--- config.mk ---
export PLATFORM = ihp-sg13g2
export DESIGN_NAME = recv_check_flat
export DESIGN_NICKNAME = d
export VERILOG_FILES = /design/src/rtl/fifo_tb_pkg.sv /design/src/rtl/recv_check_if.sv /design/src/rtl/pat_check.sv /design/src/rtl/recv_check.sv /design/src/flat_wrapper.sv
export SDC_FILE = /design/constraint.sdc
export NUM_CORES = 1
export LEC_CHECK = 0
export ABC_AREA = 1
export BUFFER_PORTS_ARGS = -buffer_cell sg13g2_buf_2
export CORE_UTILIZATION = 30
export DETAILED_ROUTE_END_ITERATION = 8
export MAX_ROUTING_LAYER = Metal4
export PLACE_DENSITY = 0.49
export SLEW_MARGIN = 20
export SYNTH_ARGS = -nofsm -noshare
export SYNTH_HDL_FRONTEND = slang
export SYNTH_SLANG_ARGS = --single-unit
export TNS_END_PERCENT = 50
--- constraint.sdc ---
create_clock -name rclk -period 3.8 [get_ports rclk]
set_clock_uncertainty 0.05 [all_clocks]
set_input_delay 0.19 -clock rclk [delete_from_list [all_inputs] [get_ports rclk]]
set_output_delay 0.19 -clock rclk [all_outputs]
set_load 0.02 [all_outputs]
--- src/rtl/fifo_tb_pkg.sv ---
// Types and constants shared by the FIFO traffic generator and the read-side checker.
package fifo_tb_pkg;

    typedef enum logic [1:0] {
        IDLE = 2'd0,
        RUN  = 2'd1,
        HALT = 2'd2
    } rc_state_t;

    // Width of the incrementing test pattern produced by the write-side generator.
    localparam int PAT_W = 5;

endpackage

--- src/rtl/recv_check_if.sv ---
// Read port of the async FIFO as seen from the rclk domain.
interface recv_check_if #(
    parameter int D_SIZE = 8
) ();

    logic              ren;
    logic              empty;
    logic [D_SIZE-1:0] rdata;

    // master: the consumer issuing reads; slave: the FIFO answering them.
    modport master (output ren, input empty, input rdata);
    modport slave  (input ren, output empty, output rdata);

endinterface

--- src/rtl/pat_check.sv ---
// Incrementing-pattern checker: expect counter with resync on mismatch,
// saturating read/error counters and sticky first-error capture.
module pat_check #(
    parameter int D_SIZE    = 8,
    parameter int CNT_W     = 5,
    parameter int CNT_OUT_W = 16
) (
    input  logic                 rclk,
    input  logic                 rstn,
    input  logic                 i_valid,
    input  logic                 i_clr,
    input  logic [D_SIZE-1:0]    i_data,
    output logic                 o_mismatch,
    output logic [CNT_OUT_W-1:0] o_rd_cnt,
    output logic [CNT_OUT_W-1:0] o_err_cnt,
    output logic                 o_error,
    output logic [D_SIZE-1:0]    o_first_bad
);

    logic [CNT_W-1:0]     r_expect;
    logic [CNT_OUT_W-1:0] r_rd_cnt;
    logic [CNT_OUT_W-1:0] r_err_cnt;
    logic                 r_error;
    logic [D_SIZE-1:0]    r_first_bad;
    logic [D_SIZE-1:0]    w_expected;
    logic                 w_match;

    // Upper bits of the expected word are zero, so any set upper bit mismatches.
    assign w_expected = D_SIZE'(r_expect);
    assign w_match    = (i_data == w_expected);
    assign o_mismatch = i_valid & ~i_clr & ~w_match;

    // NOTE: clocked state uses non-blocking assignments so every register samples pre-edge values.
    always_ff @(posedge rclk or negedge rstn) begin
        if (!rstn) begin
            r_expect    <= '0;
            r_rd_cnt    <= '0;
            r_err_cnt   <= '0;
            r_error     <= 1'b0;
            r_first_bad <= '0;
        end else if (i_clr) begin
            r_expect    <= '0;
            r_rd_cnt    <= '0;
            r_err_cnt   <= '0;
            r_error     <= 1'b0;
            r_first_bad <= '0;
        end else if (i_valid) begin
            if (r_rd_cnt != '1) r_rd_cnt <= r_rd_cnt + CNT_OUT_W'(1);
            if (w_match) begin
                r_expect <= r_expect + CNT_W'(1);
            end else begin
                if (r_err_cnt != '1) r_err_cnt <= r_err_cnt + CNT_OUT_W'(1);
                r_error <= 1'b1;
                if (!r_error) r_first_bad <= i_data;
                // Resync on the received word so a single dropped word costs one error.
                r_expect <= i_data[CNT_W-1:0] + CNT_W'(1);
            end
        end
    end

    assign o_rd_cnt    = r_rd_cnt;
    assign o_err_cnt   = r_err_cnt;
    assign o_error     = r_error;
    assign o_first_bad = r_first_bad;

endmodule

--- src/rtl/recv_check.sv ---
// Read-side traffic consumer for the async FIFO: drains it while enabled and
// hands each returned word to pat_check one cycle after the accepted read.
module recv_check
    import fifo_tb_pkg::*;
#(
    parameter int D_SIZE      = 8,
    parameter int CNT_W       = PAT_W,
    parameter int CNT_OUT_W   = 16,
    parameter bit STOP_ON_ERR = 1'b0
) (
    input  logic                 rclk,
    input  logic                 rstn,
    input  logic                 en,
    input  logic                 hold,
    input  logic                 clr,
    recv_check_if.master         rd,
    output logic [CNT_OUT_W-1:0] rd_cnt,
    output logic [CNT_OUT_W-1:0] err_cnt,
    output logic                 error,
    output logic [D_SIZE-1:0]    first_bad,
    output logic                 halted
);

    rc_state_t r_state;
    rc_state_t w_next_state;
    logic      r_ren;
    logic      r_rvalid;
    logic      w_ren_next;
    logic      w_mismatch;

    always_ff @(posedge rclk or negedge rstn) begin
        if (!rstn) r_state <= IDLE;
        else       r_state <= w_next_state;
    end

    // NOTE: every signal driven from always_comb gets a default first, so no latch is inferred.
    always_comb begin
        w_next_state = r_state;
        unique case (r_state)
            IDLE: if (en) w_next_state = RUN;
            // Dropping en wins over a simultaneous mismatch; the error is still recorded.
            RUN: begin
                if (!en)                              w_next_state = IDLE;
                else if (STOP_ON_ERR && w_mismatch)   w_next_state = HALT;
            end
            HALT: if (clr) w_next_state = IDLE;
            default: w_next_state = IDLE;
        endcase
    end

    always_comb begin
        w_ren_next = (r_state == RUN) & en & ~hold & ~rd.empty;
        halted     = (r_state == HALT);
    end

    always_ff @(posedge rclk or negedge rstn) begin
        if (!rstn) begin
            r_ren    <= 1'b0;
            r_rvalid <= 1'b0;
        end else begin
            r_ren    <= w_ren_next;
            r_rvalid <= r_ren & ~rd.empty;
        end
    end

    assign rd.ren = r_ren;

    pat_check #(
        .D_SIZE    (D_SIZE),
        .CNT_W     (CNT_W),
        .CNT_OUT_W (CNT_OUT_W)
    ) u_pat_check (
        .rclk        (rclk),
        .rstn        (rstn),
        .i_valid     (r_rvalid),
        .i_clr       (clr),
        .i_data      (rd.rdata),
        .o_mismatch  (w_mismatch),
        .o_rd_cnt    (rd_cnt),
        .o_err_cnt   (err_cnt),
        .o_error     (error),
        .o_first_bad (first_bad)
    );

endmodule
--- src/flat_wrapper.sv ---
// flat-port wrapper written by rule: the top's interface ports become plain ports
module recv_check_flat import fifo_tb_pkg::*;
#(
    parameter int D_SIZE      = 8,
    parameter int CNT_W       = PAT_W,
    parameter int CNT_OUT_W   = 16,
    parameter bit STOP_ON_ERR = 1'b0
)
  (rclk, rstn, en, hold, clr, rd_cnt, err_cnt, error, first_bad, halted, rd_ren, rd_empty, rd_rdata);
  recv_check_if #(.D_SIZE(D_SIZE)) rd_i ();
  input  logic rclk;
  input  logic rstn;
  input  logic en;
  input  logic hold;
  input  logic clr;
  output logic [CNT_OUT_W-1:0] rd_cnt;
  output logic [CNT_OUT_W-1:0] err_cnt;
  output logic error;
  output logic [D_SIZE-1:0] first_bad;
  output logic halted;
  output wire logic [$bits(rd_i.ren)-1:0] rd_ren;
  input wire logic [$bits(rd_i.empty)-1:0] rd_empty;
  input wire logic [$bits(rd_i.rdata)-1:0] rd_rdata;
  assign rd_ren = rd_i.ren;
  assign rd_i.empty = rd_empty;
  assign rd_i.rdata = rd_rdata;
  recv_check #(.D_SIZE(D_SIZE), .CNT_W(CNT_W), .CNT_OUT_W(CNT_OUT_W), .STOP_ON_ERR(STOP_ON_ERR)) u_core (.rclk(rclk), .rstn(rstn), .en(en), .hold(hold), .clr(clr), .rd(rd_i), .rd_cnt(rd_cnt), .err_cnt(err_cnt), .error(error), .first_bad(first_bad), .halted(halted));
endmodule
==> results of run 1 <==
==> cell usage in the layout, fill, tap and decap left out <==
cell,n
nand4_1,6
tielo,1
inv_1,55
buf_2,55
nor3_2,7
dfrbpq_1,49
xnor2_1,1
nor2b_1,4
nor2_1,42
nor3_1,28
and2_1,1
nand2b_1,3
a22oi_1,4
a21oi_1,2
nand2_2,14
buf_4,9
nand2_1,82
nand3_1,34
dlygate4sd3_1,3
buf_1,19
o21ai_1,15
xor2_1,1
==> worst max-delay path: stages, from the launching register on <==
cell and delay [ns]:
dfrbpq_1 0.24, nand2_2 0.08, nor3_2 0.12, nand4_1 0.21
nor3_2 0.18, nand4_1 0.18, nor3_2 0.12, nand3_1 0.26
nand2_2 0.19, buf_1 0.26, nand2_1 0.09, nand2_1 0.04
==> kinds of logic after synthesis <==
family | share of synthesized area, %
xor gates and xnor gates | 0.593
AOI/OAI and AO/OA | 4.04
DFF | 49.0
other | 0.148
buffers and inverters | 8.04
and+or+nand+nor | 38.1
==> where the power goes <==
group,internal (W),switching (W)
Clock,0.0000931,0.000124
Sequential,0.000717,0.00000917
Combinational,0.0000266,0.0000490
==> sequential cells by signal, summed over array words and instances (netlist names) <==
| register | flops |
|---|---|
| u_core.u_pat_check.o_error | 1 |
| u_core.u_pat_check.r_expect | 5 |
| u_core.u_pat_check.o_err_cnt | 16 |
| u_core.u_pat_check.o_first_bad | 8 |
| u_core.rd.ren | 1 |
| u_core.u_pat_check.o_rd_cnt | 16 |
| u_core.r_rvalid | 1 |
| u_core.r_state | 1 |
==> per-stage QoR <==
stage               hold WS [ns]  std cells  util [%]
finish                     0.103        435      35.4
global placement           0.208        416      34.0
CTS                     0.000695        433      35.2
global route              0.0729        435      35.4
detailed placement         0.208        416      34.0
floorplan                  0.193        355         -
==> cell type report <==
type / instances / area (µm²) / area share, %
clock inverters: 7 / 38.1 / 0.678
tie cells: 1 / 7.26 / 0.129
multi-input cells: 244 / 2090 / 37.3
inverters: 48 / 261 / 4.65
repair buffers: 77 / 686 / 12.2
flip-flops and latches: 49 / 2400 / 42.7
clock buffers: 9 / 131 / 2.33
==> final timing paths <==
kind	from	to	slack, ns	depth (start not counted)
min	rd_rdata[5]	u_core.u_pat_check.o_first_bad[5]	0.10	3
min reg2reg	u_core.r_state[0]	u_core.rd.ren	0.23	2
max in group asynchronous	rstn	u_core.u_pat_check.r_expect[3]	3.01	3
max	u_core.u_pat_check.o_rd_cnt[0]	u_core.u_pat_check.o_rd_cnt[13]	1.67	11
min in group asynchronous	rstn	u_core.r_rvalid	0.15	1
max reg2reg	u_core.u_pat_check.o_rd_cnt[0]	u_core.u_pat_check.o_rd_cnt[13]	1.67	11
==> metal layers <==
layer | up-vias | wire length (µm) | global-route usage [%] | part of all wire, %
Metal2 | 1064 | 5060 | 12.8 | 53
Metal1 | 1320 | - | - | -
Metal3 | 8 | 4470 | 8.68 | 47
Metal5 | - | 0 | - | 0
Metal4 | 0 | 40 | 0 | 0.42
==> repair_timing <==
item	4_1_cts	5_1_grt
hold endpoints to repair	1	2
hold buffers	1	2
setup buffers	0	0
setup endpoints to repair	0	0
==> reports/metrics.yaml, run 1 <==
setup_path:
  critPathRequiredTime_ns: 3.87
  cp_max_fo: 8
  arrival_ns: 2.20
  worstSetupPathType: "register to register"
  end_kind: "register"
  worstSetupStartpointType: "register"
die:
  start_util_pct: 30.9
  die_w_um: 163
  io_pins: 57
  dieArea_um2: 26500
  die_y_um: 163
  n_tap_cell: 0
  std_cell_rows: 33
  core_um2: 15900
run_status:
  outcome: "completed"
drt:
  wirelength_um: 9570
  drcViolationCount: 0
  vias: 2392
  drt_iter0_markers: 74
  viasPerCell: 5.50
  ant_nets: 0
  wl_per_cell_um: 22.0
  first_pass_iters: 4
timing:
  fin_crit_ns: 2.13
  tightestPinTransition_ns: 0.302
  finalHoldViolCount: 0
  fin_setup_tns_ns: 0
  layout_setup_ws_ns: 1.67
  drv_fanout: 0
  rsz0062_at_grt: "false"
  setup_viol: 0
  maxSlewHeadroom_pct: 88.0
  max_freq_mhz: 469
  period_share_pct: 56.2
  slew_violations: 0
placed_design:
  dp.final_hpwl_um: 7350
  gp_congestion: 0.597
  io_buffers: 55
  placed_cell_area_um2: 5400
  pre_cts_slack_ns: 1.64
synthesis:
  syn_nets: 369
  ys_ff_latch: 49
  synth_area_um2: 4900
  yosys_warnings: 1
  yosysTopAreaCellShare_pct: 49.0
  synth_ff_type: "dfrbpq_1"
  synthDistinctLibCells: 21
  avgSynthCellArea_um2: 13.8
  synth_area_leader_cell: "dfrbpq_1"
  synthCells: 355
  synth_common_cells: "nand2_1, dfrbpq_1, inv_1, nor2_1, nand3_1"
  synth_area_leaders: "dfrbpq_1, nand2_1, nand3_1"
  yosysSeqAreaShare_pct: 49.0
  synth_most_common_cell: "nand2_1"
clock_tree:
  clk_latency_ns: 0.24
  root_buffer: "buf_4"
  post_cts_resized: 0
  h-tree-depth: 3
  clkSlewWorstSetupHoldPaths_ns: 0.05
  cts.sinks: 49
  cts_tree: "done"
  cts_buffer_depth: 2
  cts_made_buffers: 9
layout:
  insertedDiodeCount: 0
  drive_gt1_share_pct: 19.5
  post-route-cell-area_um2: 5620
  syn_to_final_growth_pct: 14.8
  fin_nets: 444
  fillers: 1096
pwr:
  finalPower_w: 0.00102
  leakage_nw: 652
  power.density_nw_per_um2: 181
  ir_worst_vdd_v: 0.00224
hold_path:
  hold_class: "input port to register"
global_route:
  grt_pass1_vias: 2594
  grt_pass1_wl_um: 16000
  grt_max_degree: 9
  track_usage_pct: 7.31
  grt_antenna_before_repair: 0
  overflow: 0
job:
  max_cap_violations: 0
No activity file was read; power rests on OpenSTA's default activity.
==> run 2: changes to the inputs <==
Clock period 3.8 ns to 2.1 ns, I/O delays scaled along.
==> reports/metrics.yaml, run 2 (synthesis gave the netlist of run 1 again) <==
placed_design:
  place_inst: 420
  io_buffers: 55
  dp.final_hpwl_um: 7480
  gp_congestion: 0.609
drt:
  first_pass_iters: 5
  drt_iter0_markers: 91
  ant_nets: 0
  wirelength_um: 9550
  vias: 2399
  wl_per_cell_um: 21.5
  drcViolationCount: 0
  viasPerCell: 5.40
timing:
  slew_violations: 0
  drv_fanout: 0
  setup_viol: 0
  fin_setup_tns_ns: 0
  finalHoldViolCount: 0
  period_share_pct: 87.5
  maxSlewHeadroom_pct: 87.4
  fin_crit_ns: 1.84
  rsz0062_at_grt: "false"
  max_freq_mhz: 544
  tightestPinTransition_ns: 0.315
global_route:
  grt_pass1_vias: 2596
  grt_pass1_wl_um: 15700
  grt_antenna_before_repair: 0
  overflow: 0
  track_usage_pct: 7.21
  grt_max_degree: 9
clock_tree:
  cts.sinks: 49
  clkSlewWorstSetupHoldPaths_ns: 0.05
  cts_tree: "done"
  cts_setup_buffers: 0
  cts_buffer_depth: 2
  post_cts_resized: 0
  cts_made_buffers: 9
  cts_hold_buf: 5
  h-tree-depth: 3
  root_buffer: "buf_4"
  clk_latency_ns: 0.23
die:
  std_cell_rows: 33
  die_y_um: 163
  dieArea_um2: 26500
  io_pins: 57
  n_tap_cell: 0
  die_w_um: 163
  start_util_pct: 30.9
  core_um2: 15900
hold_path:
  hold_class: "input port to register"
setup_path:
  arrival_ns: 1.91
  cp_max_fo: 7
  worstSetupPathType: "register to register"
  cpMostUsedCell: "nor3_2"
  worstSetupStartpointType: "register"
  critPathRequiredTime_ns: 2.17
  critPathSlowestCell: "dfrbpq_1"
  end_kind: "register"
  path_cells: "nand2_2, nor3_2, nand4_1, nor3_2, nand4_1, nor3_2, nand3_1, buf_1, buf_1, nand3_1, nand2_1"
  max_stage_delay_ns: 0.24
job:
  max_cap_violations: 0
layout:
  layout_common_cells: "nand2_1, buf_2, inv_1"
  drive_gt1_share_pct: 19.6
  layout_commonest_cell: "nand2_1"
  fin_nets: 453
  insertedDiodeCount: 0
  finalNonFillerCells: 444
  syn_to_final_growth_pct: 17.2
pwr:
  leakage_nw: 648
  ir_worst_vdd_v: 0.00608
  power.density_nw_per_um2: 321
run_status:
  outcome: "completed"
-- run 2: cell count changes in the layout (fill, tap and decap cells not counted), sizes merged --
cell,delta
buf,+4
dlygate4sd3,+5
-- run 2: critical path, delay by kind of cell, from the launching register on --
kind | cells | cell delay (ns)
buf+inv | 2 | 0.30
simple gates | 9 | 1.13
flops | 1 | 0.24
-- run 2: final timing paths --
check / from / endpoint / slack, ns / cells past startpoint
max: u_core.u_pat_check.o_rd_cnt[0] / u_core.u_pat_check.o_rd_cnt[12] / 0.26 / 11
min in group asynchronous: rstn / u_core.u_pat_check.o_err_cnt[3] / 0.35 / 2
min reg2reg: u_core.rd.ren / u_core.r_rvalid / 0.24 / 1
max in group asynchronous: rstn / u_core.u_pat_check.o_first_bad[3] / 1.09 / 4
max reg2reg: u_core.u_pat_check.o_rd_cnt[0] / u_core.u_pat_check.o_rd_cnt[12] / 0.26 / 11
min: rd_rdata[4] / u_core.u_pat_check.o_first_bad[4] / 0.03 / 3
-- run 2: where the power goes --
group	switching, W	internal [W]
clock	0.000218	0.000168
sequential	0.0000160	0.00130
combinational	0.0000884	0.0000537
-- run 2: through the flow --
step / cell area, µm² / hold WS, ns / total power (W) / setup WS [ns] / util (%)
finish: 5740 / 0.0259 / 0.00184 / 0.263 / 36.2
global route: 5740 / 0.00775 / 0.00192 / 0.0254 / 36.2
CTS: 5690 / 0.00334 / 0.00187 / 0.253 / 35.8
detailed placement: 5440 / 0.156 / 0.00147 / 0.265 / 34.3
global placement: 5440 / 0.153 / 0.00147 / 0.336 / 34.3
floorplan: 4900 / 0.108 / 0.00141 / 0.476 / -
-- run 2: routing by layer --
| metal | vias to the layer above | track usage [%] | wire length (µm) |
|---|---|---|---|
| Metal1 | 1332 | - | - |
| Metal2 | 1054 | 12.6 | 5050 |
| Metal3 | 13 | 8.62 | 4460 |
| Metal4 | 0 | 0 | 49 |
| Metal5 | - | - | 0 |
-- run 2: area by class of cell --
class,instances,area [µm²]
Multi-Input combinational cell,244,2090
Clock inverter,7,38.1
Fill cell,1071,10100
Inverter,48,261
Sequential cell,49,2400
Timing Repair Buffer,86,806
Clock buffer,9,131
Tie cell,1,7.26
==> run 3: changes to the inputs <==
Settings changed: BUFFER_PORTS_ARGS -buffer_cell sg13g2_buf_2 to -buffer_cell sg13g2_buf_4, CORE_UTILIZATION 30 to 52, PLACE_DENSITY 0.49 to 0.77.
==> reports/metrics.yaml, run 3 (synthesis gave the netlist of run 1 again) <==
global_route:
  grt_max_degree: 9
  grt_pass1_vias: 2470
  grt_antenna_before_repair: 0
  overflow: 0
  track_usage_pct: 10.2
  grt_pass1_wl_um: 14900
clock_tree:
  root_buffer: "buf_4"
  cts_tree: "done"
  cts_made_buffers: 9
  cts.sinks: 49
  clk_latency_ns: 0.23
  clkSlewWorstSetupHoldPaths_ns: 0.05
  cts_buffer_depth: 2
  h-tree-depth: 3
timing:
  fin_crit_ns: 1.90
  max_freq_mhz: 526
  period_share_pct: 90.5
  setup_viol: 0
  tightestPinTransition_ns: 0.298
  whs_ns: 0.0210
  finalHoldViolCount: 0
  drv_fanout: 0
  rsz0062_at_grt: "false"
  slew_violations: 0
  maxSlewHeadroom_pct: 88.1
  fin_setup_tns_ns: 0
pwr:
  power.density_nw_per_um2: 308
  leakage_nw: 226
  ir_worst_vdd_v: 0.00377
setup_path:
  worstSetupPathType: "register to register"
  arrival_ns: 1.96
  critPathSlowestCell: "dfrbpq_1"
  timing.rr.end: "u_core.u_pat_check.o_rd_cnt[10]"
  path_cells: "nand2_2, nor3_2, nand4_1, nor3_2, nand4_1, nor3_2, nand3_1, buf_1, buf_1, nand3_1, nand2_1"
  rr_worst_depth: 11
  critPathTopFamily: "simple AND/OR/NAND/NOR gates"
  worstSetupStartpointType: "register"
  cpMostUsedCell: "nor3_2"
  end_kind: "register"
  critPathRequiredTime_ns: 2.16
  rrSetupSlack_ns: 0.20
  critPathBufInv: 2
  cp_max_fo: 7
  max_stage_delay_ns: 0.25
  rr_startpoint: "u_core.u_pat_check.o_rd_cnt[0]"
drt:
  viasPerCell: 5.47
  first_pass_iters: 4
  drt_iter0_markers: 146
  drcViolationCount: 0
  vias: 2427
  wl_per_cell_um: 20.0
  wirelength_um: 8880
  ant_nets: 0
die:
  die_y_um: 132
  die_w_um: 132
  dieArea_um2: 17400
  n_tap_cell: 0
  io_pins: 57
  core_um2: 9120
  std_cell_rows: 25
  start_util_pct: 53.7
layout:
  utilization_pct: 66.0
  insertedDiodeCount: 0
  syn_to_final_growth_pct: 22.9
  drive_gt1_share_pct: 19.4
  fin_nets: 453
  layout_commonest_cell: "nand2_1"
  layout_common_cells: "nand2_1, buf_4, inv_1"
hold_path:
  hold_class: "input port to register"
  min_to: "u_core.u_pat_check.o_first_bad[5]"
  hp-start: "rd_rdata[5]"
  whs_path_depth: 3
job:
  max_cap_violations: 0
placed_design:
  io_buffers: 55
  gp_congestion: 0.623
  dp.final_hpwl_um: 6980
run_status:
  outcome: "completed"
-- run 3: cell types whose count changed in the layout (fill, tap and decap cells not counted) --
| cell | change |
|---|---|
| buf_4 | +54 |
| dlygate4sd3_1 | -3 |
| buf_1 | +4 |
| buf_8 | +1 |
| buf_2 | -56 |
-- run 3: area by class of cell --
cell class	count	area (µm²)
fill	479	3100
timing repair buffer	86	1090
clock buffer	9	131
sequential	49	2400
clock inverter	7	38.1
tie	1	7.26
inverter	48	261
multi-input combinational	244	2090
-- run 3: routing by layer --
| metal | vias to the layer above | wire length (µm) | track usage [%] |
|---|---|---|---|
| Metal5 | - | 0 | - |
| Metal2 | 1059 | 4880 | 19.5 |
| Metal1 | 1335 | - | - |
| Metal3 | 33 | 3830 | 10.8 |
| Metal4 | 0 | 165 | 0 |
-- run 3: tightest hold or removal path, stage by stage --
cell	delay, ns
buf_4	0.06
inv_1	0.04
o21ai_1	0.06
-- run 3: worst max-delay path by stage --
stage,slack (ns),cells past startpoint,endpoint,start
2_1_floorplan,0.48,11,u_core.u_pat_check.o_rd_cnt[9],u_core.u_pat_check.o_rd_cnt[0]
3_3_place_gp,0.25,11,u_core.u_pat_check.o_rd_cnt[11],u_core.u_pat_check.o_rd_cnt[0]
3_5_place_dp,0.18,11,u_core.u_pat_check.o_rd_cnt[10],u_core.u_pat_check.o_rd_cnt[0]
4_1_cts,0.17,11,u_core.u_pat_check.o_rd_cnt[10],u_core.u_pat_check.o_rd_cnt[0]
5_1_grt,0.008,11,u_core.u_pat_check.o_rd_cnt[10],u_core.u_pat_check.o_rd_cnt[0]
6_report,0.20,11,u_core.u_pat_check.o_rd_cnt[10],u_core.u_pat_check.o_rd_cnt[0]
-- run 3: report_power, final --
| group | total [W] | switching [W] | internal, W |
|---|---|---|---|
| Sequential | 0.00132 | 0.0000180 | 0.00130 |
| Combinational | 0.000156 | 0.0000883 | 0.0000675 |
| Clock | 0.000379 | 0.000210 | 0.000168 |
| Total | 0.00185 | 0.000317 | 0.00153 |
-- run 3: what timing repair did --
| item | CTS | global route |
|---|---|---|
| setup buffers | 0 | 2 |
| setup endpoints to repair | 0 | 6 |
| hold endpoints to repair | 4 | 3 |
| gates resized for setup | 0 | 0 |
| hold buffers | 4 | 1 |
-- run 3: stage by stage --
stage | setup slack (ns) | total power, W | instances | area [µm²]
after floorplan | 0.476 | 0.00141 | 355 | 4900
after global placement | 0.253 | 0.00148 | 421 | 5750
after detailed placement | 0.181 | 0.00148 | 421 | 5750
after CTS | 0.166 | 0.00186 | 441 | 5990
after global routing | 0.00834 | 0.00191 | 444 | 6020
final | 0.199 | 0.00185 | 444 | 6020
